==> src/rtl/idli_pkg.sv <==
`default_nettype none
// ============================================================================
//  Module      : idli_pkg
//  Description : Shared types and helpers for the idli core control block.
//  Revision    : 1.0 - initial release
// ============================================================================
package idli_pkg;

    typedef enum logic [1:0] {
        CTL_BOOT  = 2'd0,
        CTL_RUN   = 2'd1,
        CTL_STALL = 2'd2,
        CTL_FLUSH = 2'd3
    } ctl_state_t;

    // Counter width able to index n distinct values, never below one bit.
    function automatic int unsigned ctl_cnt_w(input int unsigned n);
        return (n > 1) ? $clog2(n) : 1;
    endfunction

    localparam int unsigned c_data_w_dflt  = 16;
    localparam int unsigned c_slice_w_dflt = 4;
    localparam int unsigned c_ctr_w_dflt   = ctl_cnt_w(c_data_w_dflt / c_slice_w_dflt);

    typedef logic [c_ctr_w_dflt-1:0] ctr_t;

endpackage
`default_nettype wire

==> src/rtl/idli_ctrl_timer_m.sv <==
`default_nettype none
// ============================================================================
//  Module      : idli_ctrl_timer_m
//  Description : Count-to-N timer; o_last flags the final count of a period.
//  Revision    : 1.0 - initial release
// ============================================================================
module idli_ctrl_timer_m
    import idli_pkg::*;
#(
    parameter int unsigned COUNT = 8
) (
    input  logic clk,
    input  logic rst,
    input  logic i_clr,
    input  logic i_en,
    output logic o_last
);

    localparam int unsigned          c_cnt_w = ctl_cnt_w(COUNT);
    localparam logic [c_cnt_w-1:0]   c_last  = c_cnt_w'(COUNT - 1);

    logic [c_cnt_w-1:0] cnt_q;
    logic [c_cnt_w-1:0] cnt_d;

    // The count wraps on its last value so back-to-back periods need no clear.
    always_comb begin
        cnt_d = cnt_q;
        if (i_clr) begin
            cnt_d = '0;
        end else if (i_en) begin
            cnt_d = (cnt_q == c_last) ? '0 : cnt_q + c_cnt_w'(1);
        end
    end

    always_ff @(posedge clk) begin
        if (rst) begin
            cnt_q <= '0;
        end else begin
            cnt_q <= cnt_d;
        end
    end

    assign o_last = (cnt_q == c_last);

endmodule
`default_nettype wire

==> src/rtl/idli_ctrl_m.sv <==
`default_nettype none
// ============================================================================
//  Module      : idli_ctrl_m
//  Description : Core sync/control: slice counter, boot hold-off, word-aligned
//                stall, redirect capture with pipeline flush, issue gating.
//  Revision    : 1.0 - initial release
// ============================================================================
module idli_ctrl_m
    import idli_pkg::*;
#(
    parameter  int unsigned DATA_W      = 16,
    parameter  int unsigned SLICE_W     = 4,
    parameter  int unsigned BOOT_CYCLES = 8,
    parameter  int unsigned FLUSH_WORDS = 1,
    localparam int unsigned NUM_SLICES  = DATA_W / SLICE_W,
    localparam int unsigned CTR_W       = ctl_cnt_w(NUM_SLICES)
) (
    input  logic              i_ctl_gck,
    input  logic              i_ctl_rst,
    input  logic              i_ctl_stall,
    input  logic              i_ctl_redirect,
    input  logic [DATA_W-1:0] i_ctl_redirect_pc,
    input  logic              i_ctl_instr_vld,
    output logic [CTR_W-1:0]  o_ctl_ctr,
    output logic              o_ctl_word_start,
    output logic              o_ctl_word_end,
    output logic              o_ctl_run,
    output logic              o_ctl_flush,
    output logic              o_ctl_redirect,
    output logic [DATA_W-1:0] o_ctl_redirect_pc,
    output logic              o_ctl_issue
);

    localparam logic [CTR_W-1:0] c_ctr_last = CTR_W'(NUM_SLICES - 1);

    ctl_state_t        state_q,   state_d;
    logic [CTR_W-1:0]  ctr_q,     ctr_d;
    logic              pending_q, pending_d;
    logic              pulse_q,   pulse_d;
    logic [DATA_W-1:0] pc_q,      pc_d;

    logic w_active;
    logic w_counting;
    logic w_ctr_last;
    logic w_redir_now;
    logic w_boot_done;
    logic w_flush_last;
    logic w_enter_flush;

    assign w_active    = (state_q != CTL_BOOT);
    assign w_counting  = (state_q == CTL_RUN) || (state_q == CTL_FLUSH);
    assign w_ctr_last  = (ctr_q == c_ctr_last);
    // A redirect arriving on the deciding edge counts as already pending.
    assign w_redir_now = pending_q || (i_ctl_redirect && w_active);

    idli_ctrl_timer_m #(.COUNT(BOOT_CYCLES)) u_boot_timer (
        .clk    (i_ctl_gck),
        .rst    (i_ctl_rst),
        .i_clr  (state_q != CTL_BOOT),
        .i_en   (state_q == CTL_BOOT),
        .o_last (w_boot_done)
    );

    idli_ctrl_timer_m #(.COUNT(FLUSH_WORDS)) u_flush_timer (
        .clk    (i_ctl_gck),
        .rst    (i_ctl_rst),
        .i_clr  (state_q != CTL_FLUSH),
        .i_en   ((state_q == CTL_FLUSH) && w_ctr_last),
        .o_last (w_flush_last)
    );

    always_comb begin
        state_d       = state_q;
        ctr_d         = '0;
        pending_d     = pending_q;
        pulse_d       = 1'b0;
        pc_d          = pc_q;
        w_enter_flush = 1'b0;

        if (i_ctl_redirect && w_active) begin
            pending_d = 1'b1;
            pc_d      = i_ctl_redirect_pc;
        end

        case (state_q)
            CTL_BOOT: begin
                if (w_boot_done) state_d = CTL_RUN;
            end
            CTL_RUN: begin
                ctr_d = w_ctr_last ? '0 : ctr_q + CTR_W'(1);
                if (w_ctr_last) begin
                    if (w_redir_now)      w_enter_flush = 1'b1;
                    else if (i_ctl_stall) state_d = CTL_STALL;
                end
            end
            CTL_STALL: begin
                if (w_redir_now)       w_enter_flush = 1'b1;
                else if (!i_ctl_stall) state_d = CTL_RUN;
            end
            CTL_FLUSH: begin
                ctr_d = w_ctr_last ? '0 : ctr_q + CTR_W'(1);
                if (w_ctr_last && w_flush_last) begin
                    if (w_redir_now)      w_enter_flush = 1'b1;
                    else if (i_ctl_stall) state_d = CTL_STALL;
                    else                  state_d = CTL_RUN;
                end
            end
            default: state_d = CTL_BOOT;
        endcase

        if (w_enter_flush) begin
            state_d   = CTL_FLUSH;
            pending_d = 1'b0;
            pulse_d   = 1'b1;
        end
    end

    always_ff @(posedge i_ctl_gck) begin
        if (i_ctl_rst) begin
            state_q   <= CTL_BOOT;
            ctr_q     <= '0;
            pending_q <= 1'b0;
            pulse_q   <= 1'b0;
            pc_q      <= '0;
        end else begin
            state_q   <= state_d;
            ctr_q     <= ctr_d;
            pending_q <= pending_d;
            pulse_q   <= pulse_d;
            pc_q      <= pc_d;
        end
    end

    assign o_ctl_ctr         = ctr_q;
    assign o_ctl_word_start  = w_counting && (ctr_q == '0);
    assign o_ctl_word_end    = w_counting && w_ctr_last;
    assign o_ctl_run         = (state_q == CTL_RUN);
    assign o_ctl_flush       = (state_q == CTL_FLUSH);
    assign o_ctl_redirect    = pulse_q;
    assign o_ctl_redirect_pc = pulse_q ? pc_q : '0;
    assign o_ctl_issue       = i_ctl_instr_vld && o_ctl_run && o_ctl_word_start;

endmodule
`default_nettype wire

==> config.mk <==
export PLATFORM = asap7
export DESIGN_NAME = idli_ctrl_m
export DESIGN_NICKNAME = d
export VERILOG_FILES = /design/src/rtl/idli_pkg.sv /design/src/rtl/idli_ctrl_timer_m.sv /design/src/rtl/idli_ctrl_m.sv
export SDC_FILE = /design/constraint.sdc
export NUM_CORES = 1
export LEC_CHECK = 0
export BUFFER_PORTS_ARGS = -buffer_cell BUFx2_ASAP7_75t_R
export CAP_MARGIN = 30
export CELL_PAD_IN_SITES_DETAIL_PLACEMENT = 0
export CELL_PAD_IN_SITES_GLOBAL_PLACEMENT = 1
export CORE_ASPECT_RATIO = 1.25
export CORE_MARGIN = 2.5
export CORE_UTILIZATION = 40
export CORNER = WC
export CTS_CLUSTER_DIAMETER = 8
export DETAILED_ROUTE_END_ITERATION = 8
export PLACE_DENSITY = 0.79
export SLEW_MARGIN = 20
export SYNTH_ARGS = -nofsm -noshare
export SYNTH_HDL_FRONTEND = slang
export SYNTH_SLANG_ARGS = --single-unit
==> constraint.sdc <==
# times in ps, capacitances in fF
create_clock -name i_ctl_gck -period 380 [get_ports i_ctl_gck]
set_input_delay 19 -clock i_ctl_gck [delete_from_list [all_inputs] [get_ports i_ctl_gck]]
set_output_delay 19 -clock i_ctl_gck [all_outputs]
set_load 0.5 [all_outputs]
# [Yosys cells after proc, flatten, opt, wreduce, memory -nomap -nowiden]
# Index checks and enable logic that the tools add are counted.
[totals] register_bits=26 latch_bits=0 ram_bits=0 rom_bits=0 inputBits=21 out_inout_bits=24 n_memories=0
[classes] add_sub_neg=3 multipliers=0 div_mod_pow=0 n_lt_le_gt_ge=0 n_eq_ne=14 n_shift=0 n_mux=19 bitwise=2 n_reduce_logical=18
[op_table] operator="$mux W2" count=10
[op_table] operator="$mux W16" count=1
[op_table] operator="$ne A3 B2 Y1 const B" count=3
[op_table] operator="$ne A3 B3 Y1 const B" count=3
[op_table] operator="$pmux W2 S4" count=1
[op_table] operator="$reduce_and A8 Y1" count=1
[op_table] operator="$reduce_or A2 Y1" count=4
[op_table] operator="$logic_and A1 B1 Y1" count=7
[op_table] operator="$eq A2 B2 Y1 const B" count=3
[op_table] operator="$ne A3 B1 Y1 const B" count=2
[op_table] operator="$mux W1" count=5
[op_table] operator="$logic_not A2 Y1" count=2
[op_table] operator="$add A3 B1 Y3 const B" count=1
[op_table] operator="$eq A3 B3 Y1 const B" count=1
[op_table] operator="$mux W3" count=1
[op_table] operator="$pmux W1 S3" count=1
[op_table] operator="$reduce_or A3 Y1" count=1
[op_table] operator="$add A2 B1 Y2 const B" count=1
[op_table] operator="$eq A2 B1 Y1 const B" count=1
[op_table] operator="$logic_or A1 B1 Y1" count=2
[op_table] operator="$ne A2 B2 Y1 const B" count=1
[op_table] operator="$not A1 Y1" count=2
[op_table] operator="$reduce_bool A2 Y1" count=1
[op_table] operator="$add A1 B1 Y1 const B" count=1

# [Logic depth before layout (Yosys ltp)]
# Gate-level depths: netlist of the first run.
[depth] word_depth=8 ltp_mapped=7 mapped_depth_nobuf=3

# [Cells and area by module]
# From an unflattened synthesis of the first run, not the netlist that was laid out.
[unflattened] hier_cells=155 area_unflattened_um2=20.062
[by_module_without_submodules] module="idli_ctrl_m" instances=1 cells_each=136 area_each_um2=17.758
[by_module_without_submodules] module="idli_ctrl_timer_m at u_boot_timer" instances=1 cells_each=17 area_each_um2=2.187
[by_module_without_submodules] module="idli_ctrl_timer_m at u_flush_timer" instances=1 cells_each=2 area_each_um2=0.117

# [Worst setup path before layout of the first run]
# Ideal clock, no wire load.
[synth_path] path_type="reg2reg" startpoint="register state_q[0]" endpoint="register pc_q[10]" setup_time_ps=26.8 arrival_time_ps=290.6 t_required_ps=353.2 slack_ps=62.5 stages_incl_launch_ff=8 n_path_buf=4 cell_sequence="DFFHQNx1 BUFx12f AND2x4 BUFx12f BUFx12f OAI21x1 OA211x2 BUFx6f"
[synth_via] elab_chain_len=2
[synth_rtl] item="from (decl)" line_no="idli_ctrl_m.sv:36" text="ctl_state_t state_q, state_d;"
[synth_rtl] item="from (signal assigned)" line_no="idli_ctrl_m.sv:126" text="state_q <= state_d;"
[synth_rtl] item="$reduce_bool A2 Y1" line_no="idli_ctrl_m.sv:50" text="assign w_active = (state_q != CTL_BOOT);"
[synth_rtl] item="$logic_and A1 B1 Y1" line_no="idli_ctrl_m.sv:80" text="if (i_ctl_redirect && w_active) begin"
[synth_rtl] item="to (signal assigned)" line_no="idli_ctrl_m.sv:130" text="pc_q <= pc_d;"
[synth_rtl] item="to (decl)" line_no="idli_ctrl_m.sv:40" text="logic [DATA_W-1:0] pc_q, pc_d;"
# No other way between the ends.
# A chain may end at the register's enable or synchronous reset.

# [Final worst setup path of the first run]
[layout_path] startpoint="register state_q[0]" endpoint="register pc_q[2]"
# The elaborated chain is that of the path after synthesis.

==> out/metrics.cfg, run 1 <==
[cts]
cts_made_buffers = 3
cts_sinks = 25
clock-root-buffer = BUFx2
cts.clk_slew.worst_paths_ps = 67
h-tree-depth = 1
cts_tree = built
clockBufferDepth = 2
clkLatencyLatePin_ps = 75

[cells_and_area]
area_delta_synth_final_pct = 20.8
drive_above_1_share_pct = 55.5
final_cell_mix = BUFx2 (70), DFFHQNx1 (24), NOR2x1 (18), OAI21x1 (18), OA211x2 (17)
finish.instance_area_um2 = 23.4
diodes = 0
final_common_cell = BUFx2
utilization_pct = 50.3
fin_nets = 204

[hold_path]
hold_class = in2reg
hold_depth = 3

[yosys]
synth_warnings = 1
synth_nets = 158
syn_area_um2 = 19.4
yosysUniqueCellTypes = 23
synth-seq-cells = 25
ys_seq_area_share_pct = 37.6
synth_cells = 137
avgSynthCellArea_um2 = 0.142

[routing]
avgViaCountPerCell = 5.33
route.detailed.drc = 0
wl_um = 394
drtPass1Iterations = 2
wl_per_cell_um = 1.66
ant_nets = 0
drt_iter0_markers = 23
vias = 1269

[setup_path]
cp-end-kind = flop
slowest_stage = DFFHQNx2
path_depth = 5
cp_cell_sequence = BUFx3 > BUFx2 > AND2x4 > OAI21x1 > OA211x2
required_ps = 434
crit_family = flip-flops
timing.critical_path.buf_inv = 2
slowest_delay_ps = 109
path_max_fanout = 19
rr_worst_depth = 5
arrival_ps = 404
criticalPathCategory = reg2reg
startpoint_type = flop

[global_routing]
grt_use_m4_pct = 2.66
grt_pass1_vias = 1281
grt_use_m2_pct = 6.19
top_usage_layer = M3
grt-ovfl-total = 0
grt_max_degree = 24
use_m3_pct = 6.21
grt_pass1_wl_um = 620
grtUsageTotal_pct = 3.39

[sta]
finalSetupViolations = 0
min_period_over_period_pct = 92.1
hold_ws_ps = 7.36
final_hold_viol_count = 0
timing.final.ws_setup_ps = 30.1
slew_viol_final = 0
rsz0062_at_grt = no
max_slew_margin_pct = 38.4
skew_ps = 7.62
worst_pin_slew_ps = 197
fin_setup_tns_ps = 0
fmax_mhz = 2860
finalWorstPathRequiredPeriod_ps = 350

[floorplan]
core_um2 = 46.5
rows = 28
start_util_pct = 41.7
io_pins = 45
floorplan.die.width_um = 11.2
die_area_um2 = 144
die_h_um = 12.8

[power_and_ir_drop]
power.density_nw_per_um2 = 7400
ir_drop_mv = 2.40
leakage_nw = 327

[placed_design]
gp_congestion = 0.499
hpwl_um = 311
portBuffers = 44
postPlaceCellArea_um2 = 21.1
pre_cts_ws_ps = 43.9

[outcome]
status = finished, final reports clean

[run]
maxCapViolations = 0

[sequential cells by signal (all words and copies together) (netlist names)]
| name | cells |
|---|---|
| o_ctl_ctr | 2 |
| o_ctl_redirect | 1 |
| pc_q | 16 |
| pending_q | 1 |
| state_q | 2 |
| u_boot_timer.cnt_q | 3 |
[report_power, final]
part	switching [W]	internal, W	leakage (nW)
logic	0.0000206	0.0000236	250
registers	0.00000723	0.0000759	64.6
clock network	0.0000187	0.0000271	12.7
[cell usage after synthesis]
cell type	n	share of area, %
OA221x2	1	1.2
OA31x2	1	1.1
NAND2x2	2	1.5
XOR2x2	1	0.83
AOI211x1	1	0.90
AND2x2	2	0.90
OA211x2	17	10
INVx1	9	2.0
BUFx2	12	4.5
BUFx6f	9	6.8
NAND2x1	1	0.45
DFFHQNx1	25	38
OAI21x1	18	11
INVx2	1	0.30
BUFx3	3	1.4
OAI22x1	2	1.5
AND4x2	1	0.60
AND3x1	5	2.3
AND2x4	1	0.75
OR3x1	3	1.4
BUFx12f	3	4.1
XNOR2x2	1	0.83
NOR2x1	18	8.1
[final timing paths]
kind	from	endpoint	slack (ps)
worst max register to register	state_q[0]$_SDFFE_PP0P_	pc_q[2]$_SDFFE_PP0P_	30
worst max-delay path	state_q[0]$_SDFFE_PP0P_	pc_q[2]$_SDFFE_PP0P_	30
worst min-delay path	i_ctl_redirect_pc[10]	pc_q[10]$_SDFFE_PP0P_	7
worst min register to register	u_boot_timer.cnt_q[2]$_SDFFE_PP0P_	u_boot_timer.cnt_q[2]$_SDFFE_PP0P_	101
[cells by family (layout without fill, tap and decap cells)]
group / after synthesis / count (layout) / share of synthesized area, %
buf+inv: 37 / 82 / 19.0
flops: 25 / 25 / 37.6
compound gates: 40 / 40 / 25.8
simple gates: 33 / 33 / 15.9
xor+xnor: 2 / 2 / 1.65
[layer usage]
layer / share of wire [%] / routed length, um
M5: 7.9 / 31
M4: 14 / 54
M6: 0 / 0
M7: 0 / 0
M2: 35 / 138
M3: 43 / 170
[worst reg2reg max path, delay by kind of cell (launching register included)]
kind / cells / stage delay (ps)
AO/OA/AOI/OAI: 2 / 69
buffers and inverters: 2 / 93
flip-flops: 1 / 109
AND/OR/NAND/NOR: 1 / 58
[final cells by class]
cell class                      count  area (um2)
Sequential cell                    25        7.30
Tap cell                           56        1.63
Clock buffer                        4       0.656
Timing Repair Buffer               68        4.97
Multi-Input combinational cell     75        8.41
Fill cell                         258        23.1
Inverter                           10       0.452
[through the flow]
step / cells / total power, W
2_1_floorplan: 137 / 0.000135
3_3_place_gp: 211 / 0.000125
3_5_place_dp: 211 / 0.000126
4_1_cts: 237 / 0.000175
5_1_grt: 238 / 0.000179
6_report: 238 / 0.000173
[timing repair]
action,in CTS,in global routing
setup endpoints to repair,1,0
setup buffers,2,0
gates resized for setup,1,0
hold buffers,20,1
endpoints found under the hold margin,19,1
Power figures use the tool's default switching activity.
==> run 2, diff against run 1 <==
PLACE_DENSITY = unset   (was 0.79)
PLACE_DENSITY_LB_ADDON = 0.1   (was unset)
SKIP_CTS_REPAIR_TIMING = 1   (was unset)
==> run 2 against run 1 <==
Effect of this change: clock skew down 0.78 ps; clock-buffer cell count unchanged; largest cell class unchanged; worst hold slack better by 4.5 ps; register-to-register slack better by 40 ps; sequential cell count unchanged; clock power down 44%.
==> out/metrics.cfg, run 2 (synthesis results as in run 1) <==
[cts]
clkLatencyLatePin_ps = 72
cts_sinks = 25
cts_made_buffers = 3
clock-root-buffer = BUFx2
cts.clk_slew.worst_paths_ps = 62
h-tree-depth = 1
cts_tree = built
clockBufferDepth = 2

[outcome]
status = finished, final reports clean

[sta]
finalWorstPathRequiredPeriod_ps = 348
hold_ws_ps = 11.9
worst_pin_slew_ps = 197
final_hold_viol_count = 0
finalSetupViolations = 0
skew_ps = 6.85
rsz0062_at_grt = no
slew_viol_final = 0
fmax_mhz = 2880
min_period_over_period_pct = 91.5
fin_setup_tns_ps = 0
max_slew_margin_pct = 38.3

[setup_path]
required_ps = 361
criticalPathCategory = reg2out
startpoint_type = flop
cp-end-kind = primary output
slowest_delay_ps = 130
slowest_stage = DFFHQNx1
cp_cell_sequence = BUFx5 > NOR2x1 > BUFx2
arrival_ps = 329
path_max_fanout = 12

[placed_design]
gp_congestion = 0.487
portBuffers = 44
dp.cells = 212
hpwl_um = 317

[power_and_ir_drop]
leakage_nw = 319
power.density_nw_per_um2 = 6620
ir_drop_mv = 1.27
fin_total_pwr_w = 0.000153

[cells_and_area]
diodes = 0
fin_nets = 204
final_common_cell = BUFx2
largest_register_ffs = 16
reg_top3 = pc_q (16), u_boot_timer.cnt_q (3)
multiInputGateArea_um2 = 8.41
area_delta_synth_final_pct = 19.1
register_area_um2 = 7.30
drive_above_1_share_pct = 55.5
final_cell_mix = BUFx2 (71), DFFHQNx1 (24), NOR2x1 (18), OAI21x1 (18), OA211x2 (17)
largest_register = pc_q
layout.filler_cells = 268
fin_cells = 238

[routing]
avgViaCountPerCell = 5.29
drtPass1Iterations = 2
vias = 1259
route.detailed.drc = 0
wl_per_cell_um = 1.65
drt_iter0_markers = 14
wl_um = 392
ant_nets = 0

[floorplan]
io_pins = 45
rows = 28
core_um2 = 46.5
start_util_pct = 41.7
die_area_um2 = 144
floorplan.die.width_um = 11.2
die_h_um = 12.8

[global_routing]
grt_pass1_wl_um = 604
grtUsageTotal_pct = 3.31
grt_pass1_vias = 1203
grt-ovfl-total = 0
grt_max_degree = 24

[hold_path]
hold_class = in2reg

[run]
maxCapViolations = 0

## run 2: cell types whose count changed in the layout (fill, tap and decap cells not counted)
cell	previous run	this run
BUFx3	1	0
BUFx5	0	1
BUFx2	70	71
BUFx24	1	0
## run 2: final cells by class
type / instances / area share [%]
multi-input cells: 75 / 36.4
flip-flops and latches: 25 / 31.6
inverters: 10 / 1.96
well taps: 56 / 7.07
clock buffers: 4 / 1.26
repair buffers: 68 / 21.7
## run 2: layer usage
layer	wire length [um]	GRT usage [%]	vias to the layer above
M1	-	-	536
M2	138	6.26	631
M3	179	6.25	63
M4	38	1.98	29
M5	35	1.75	0
M6	0	0	0
M7	0	0	-
## run 2: where the power goes
part / total [W] / switching, W / internal (W)
combinational: 0.0000439 / 0.0000198 / 0.0000238
sequential: 0.0000836 / 0.00000770 / 0.0000759
clock: 0.0000255 / 0.0000171 / 0.00000838
total: 0.000153 / 0.0000446 / 0.000108
## run 2: final timing paths
check / slack (ps) / to / cells past startpoint / from
min reg2reg: 100 / u_boot_timer.cnt_q[2]$_SDFFE_PP0P_ / 2 / u_boot_timer.cnt_q[2]$_SDFFE_PP0P_
max reg2reg: 70 / pending_q$_SDFFE_PP0P_ / 5 / state_q[0]$_SDFFE_PP0P_
min: 12 / pc_q[7]$_SDFFE_PP0P_ / 3 / i_ctl_redirect_pc[7]
max: 32 / o_ctl_redirect_pc[13] / 3 / o_ctl_redirect$_SDFF_PP0_
## run 2: metrics by stage
step	util (%)	instance area (um2)	setup slack (ps)
after floorplan	-	19.4	62.5
after global placement	45.5	21.2	81.2
after detailed placement	45.5	21.2	78.9
after CTS	46.1	21.5	1.80
after global routing	49.6	23.1	12.6
final	49.6	23.1	32.3
## run 2: worst max-delay path: cells and delay by family, from the launching register on
family	cells	cell delay, ps
buffers and inverters	2	105
flip-flops	1	130
AND/OR/NAND/NOR	1	21
==> run 3, diff against run 2 <==
PLACE_DENSITY = 0.89   (was unset)
PLACE_DENSITY_LB_ADDON = unset   (was 0.1)
==> run 3 against run 2 <==
Effect of this change: register-to-register slack improved by 2 ps; first-iteration DRC count increased by 79%; worst setup slack got worse by 0.80 ps; largest cell class unchanged.
==> out/metrics.cfg, run 3 (synthesis results as in run 1) <==
[outcome]
status = finished, final reports clean

[cells_and_area]
reg_top3 = pc_q (16), u_boot_timer.cnt_q (3)
area_delta_synth_final_pct = 19.3
drive_above_1_share_pct = 55.7
fin_nets = 205
utilization_pct = 49.7
final_common_cell = BUFx2
finish.instance_area_um2 = 23.1
largest_register = pc_q
fin_cells = 239
largest_register_ffs = 16
diodes = 0
final_cell_mix = BUFx2 (73), DFFHQNx1 (24), NOR2x1 (18), OAI21x1 (18), OA211x2 (17)

[setup_path]
slowest_stage = DFFHQNx2
cp_cell_sequence = BUFx2 > OR3x1 > INVx1 > BUFx2
startpoint_type = flop
path_max_fanout = 5
critPathMostFrequentCell = BUFx2
criticalPathCategory = reg2out
slowest_delay_ps = 116
required_ps = 361
arrival_ps = 330
cp-end-kind = primary output

[floorplan]
floorplan.die.width_um = 11.2
start_util_pct = 41.7
rows = 28
die_area_um2 = 144
die_h_um = 12.8
core_um2 = 46.5
io_pins = 45

[hold_path]
hold_class = in2reg

[routing]
drt_iter0_markers = 25
wl_um = 390
vias = 1300
top_layer_used = M5
route.detailed.drc = 0
ant_nets = 0
avgViaCountPerCell = 5.44
wl_m3_um = 182
drtPass1Iterations = 3
wl_per_cell_um = 1.63
routed-wl-m4_um = 28
wl_m2_um = 132

[placed_design]
dp.cells = 212
postPlaceCellArea_um2 = 21.1
portBuffers = 44
gp_congestion = 0.492
hpwl_um = 314

[cts]
clockBufferDepth = 2
cts_tree = built
clkLatencyLatePin_ps = 72
cts.clk_slew.worst_paths_ps = 61
clock-root-buffer = BUFx2
cts_sinks = 25
h-tree-depth = 1
cts_made_buffers = 3

[sta]
finalWorstPathRequiredPeriod_ps = 349
min_period_over_period_pct = 91.7
max_slew_margin_pct = 38.7
rsz0062_at_grt = no
final_hold_viol_count = 0
hold_ws_ps = 11.8
fmax_mhz = 2870
skew_ps = 6.88
worst_pin_slew_ps = 196
slew_viol_final = 0
finalSetupViolations = 0

[power_and_ir_drop]
power.density_nw_per_um2 = 6640
leakage_nw = 319
ir_drop_mv = 1.52
fin_total_pwr_w = 0.000153

[global_routing]
grt_pass1_wl_um = 584
grt_max_degree = 24
grt_pass1_vias = 1175
grtUsageTotal_pct = 3.23
grt-ovfl-total = 0

[run]
maxCapViolations = 0

-- run 3: changes by cell type in the layout (fill, tap and decap cells not counted) --
cell,change
BUFx2,+2
BUFx5,-1
-- run 3: critical path, delay by kind of cell, from the launching register on --
kind / cells / cell delay (ps)
buffers and inverters: 3 / 89
and+or+nand+nor: 1 / 53
DFF: 1 / 116
-- run 3: worst paths after layout --
kind	start	endpoint	cells past startpoint	slack, ps
setup / recovery	state_q[0]$_SDFFE_PP0P_	o_ctl_word_end	4	31
hold / removal	i_ctl_redirect_pc[7]	pc_q[7]$_SDFFE_PP0P_	3	12
setup reg to reg	state_q[1]$_SDFFE_PP0P_	pc_q[4]$_SDFFE_PP0P_	3	72
hold reg to reg	u_boot_timer.cnt_q[2]$_SDFFE_PP0P_	u_boot_timer.cnt_q[2]$_SDFFE_PP0P_	2	101
-- run 3: report_power, final --
group | leakage (nW) | internal, W | total, W | switching [W]
Combinational | 251 | 0.0000242 | 0.0000448 | 0.0000204
Clock | 3.77 | 0.00000837 | 0.0000252 | 0.0000168
Sequential | 64.6 | 0.0000758 | 0.0000835 | 0.00000759
Total | 319 | 0.000108 | 0.000153 | 0.0000448
-- run 3: cell type report --
class | instances | area [um2]
multi-input cells | 75 | 8.41
repair buffers | 69 | 5.03
flip-flops and latches | 25 | 7.30
well taps | 56 | 1.63
fillers | 234 | 23.4
inverters | 10 | 0.452
clock buffers | 4 | 0.292
-- run 3: routing by layer --
layer | up-vias | track usage [%]
M7 | - | 0
M6 | 0 | 0
M5 | 0 | 2.93
M4 | 30 | 0.933
M3 | 61 | 6.10
M2 | 671 | 5.91
M1 | 538 | -
-- run 3: stage by stage --
stage	setup TNS, ps	setup slack (ps)
floorplan	0	62.5
global placement	0	79.4
detailed placement	0	71.6
CTS	-5.19	-5.19
global route	0	14.2
finish	0	31.5
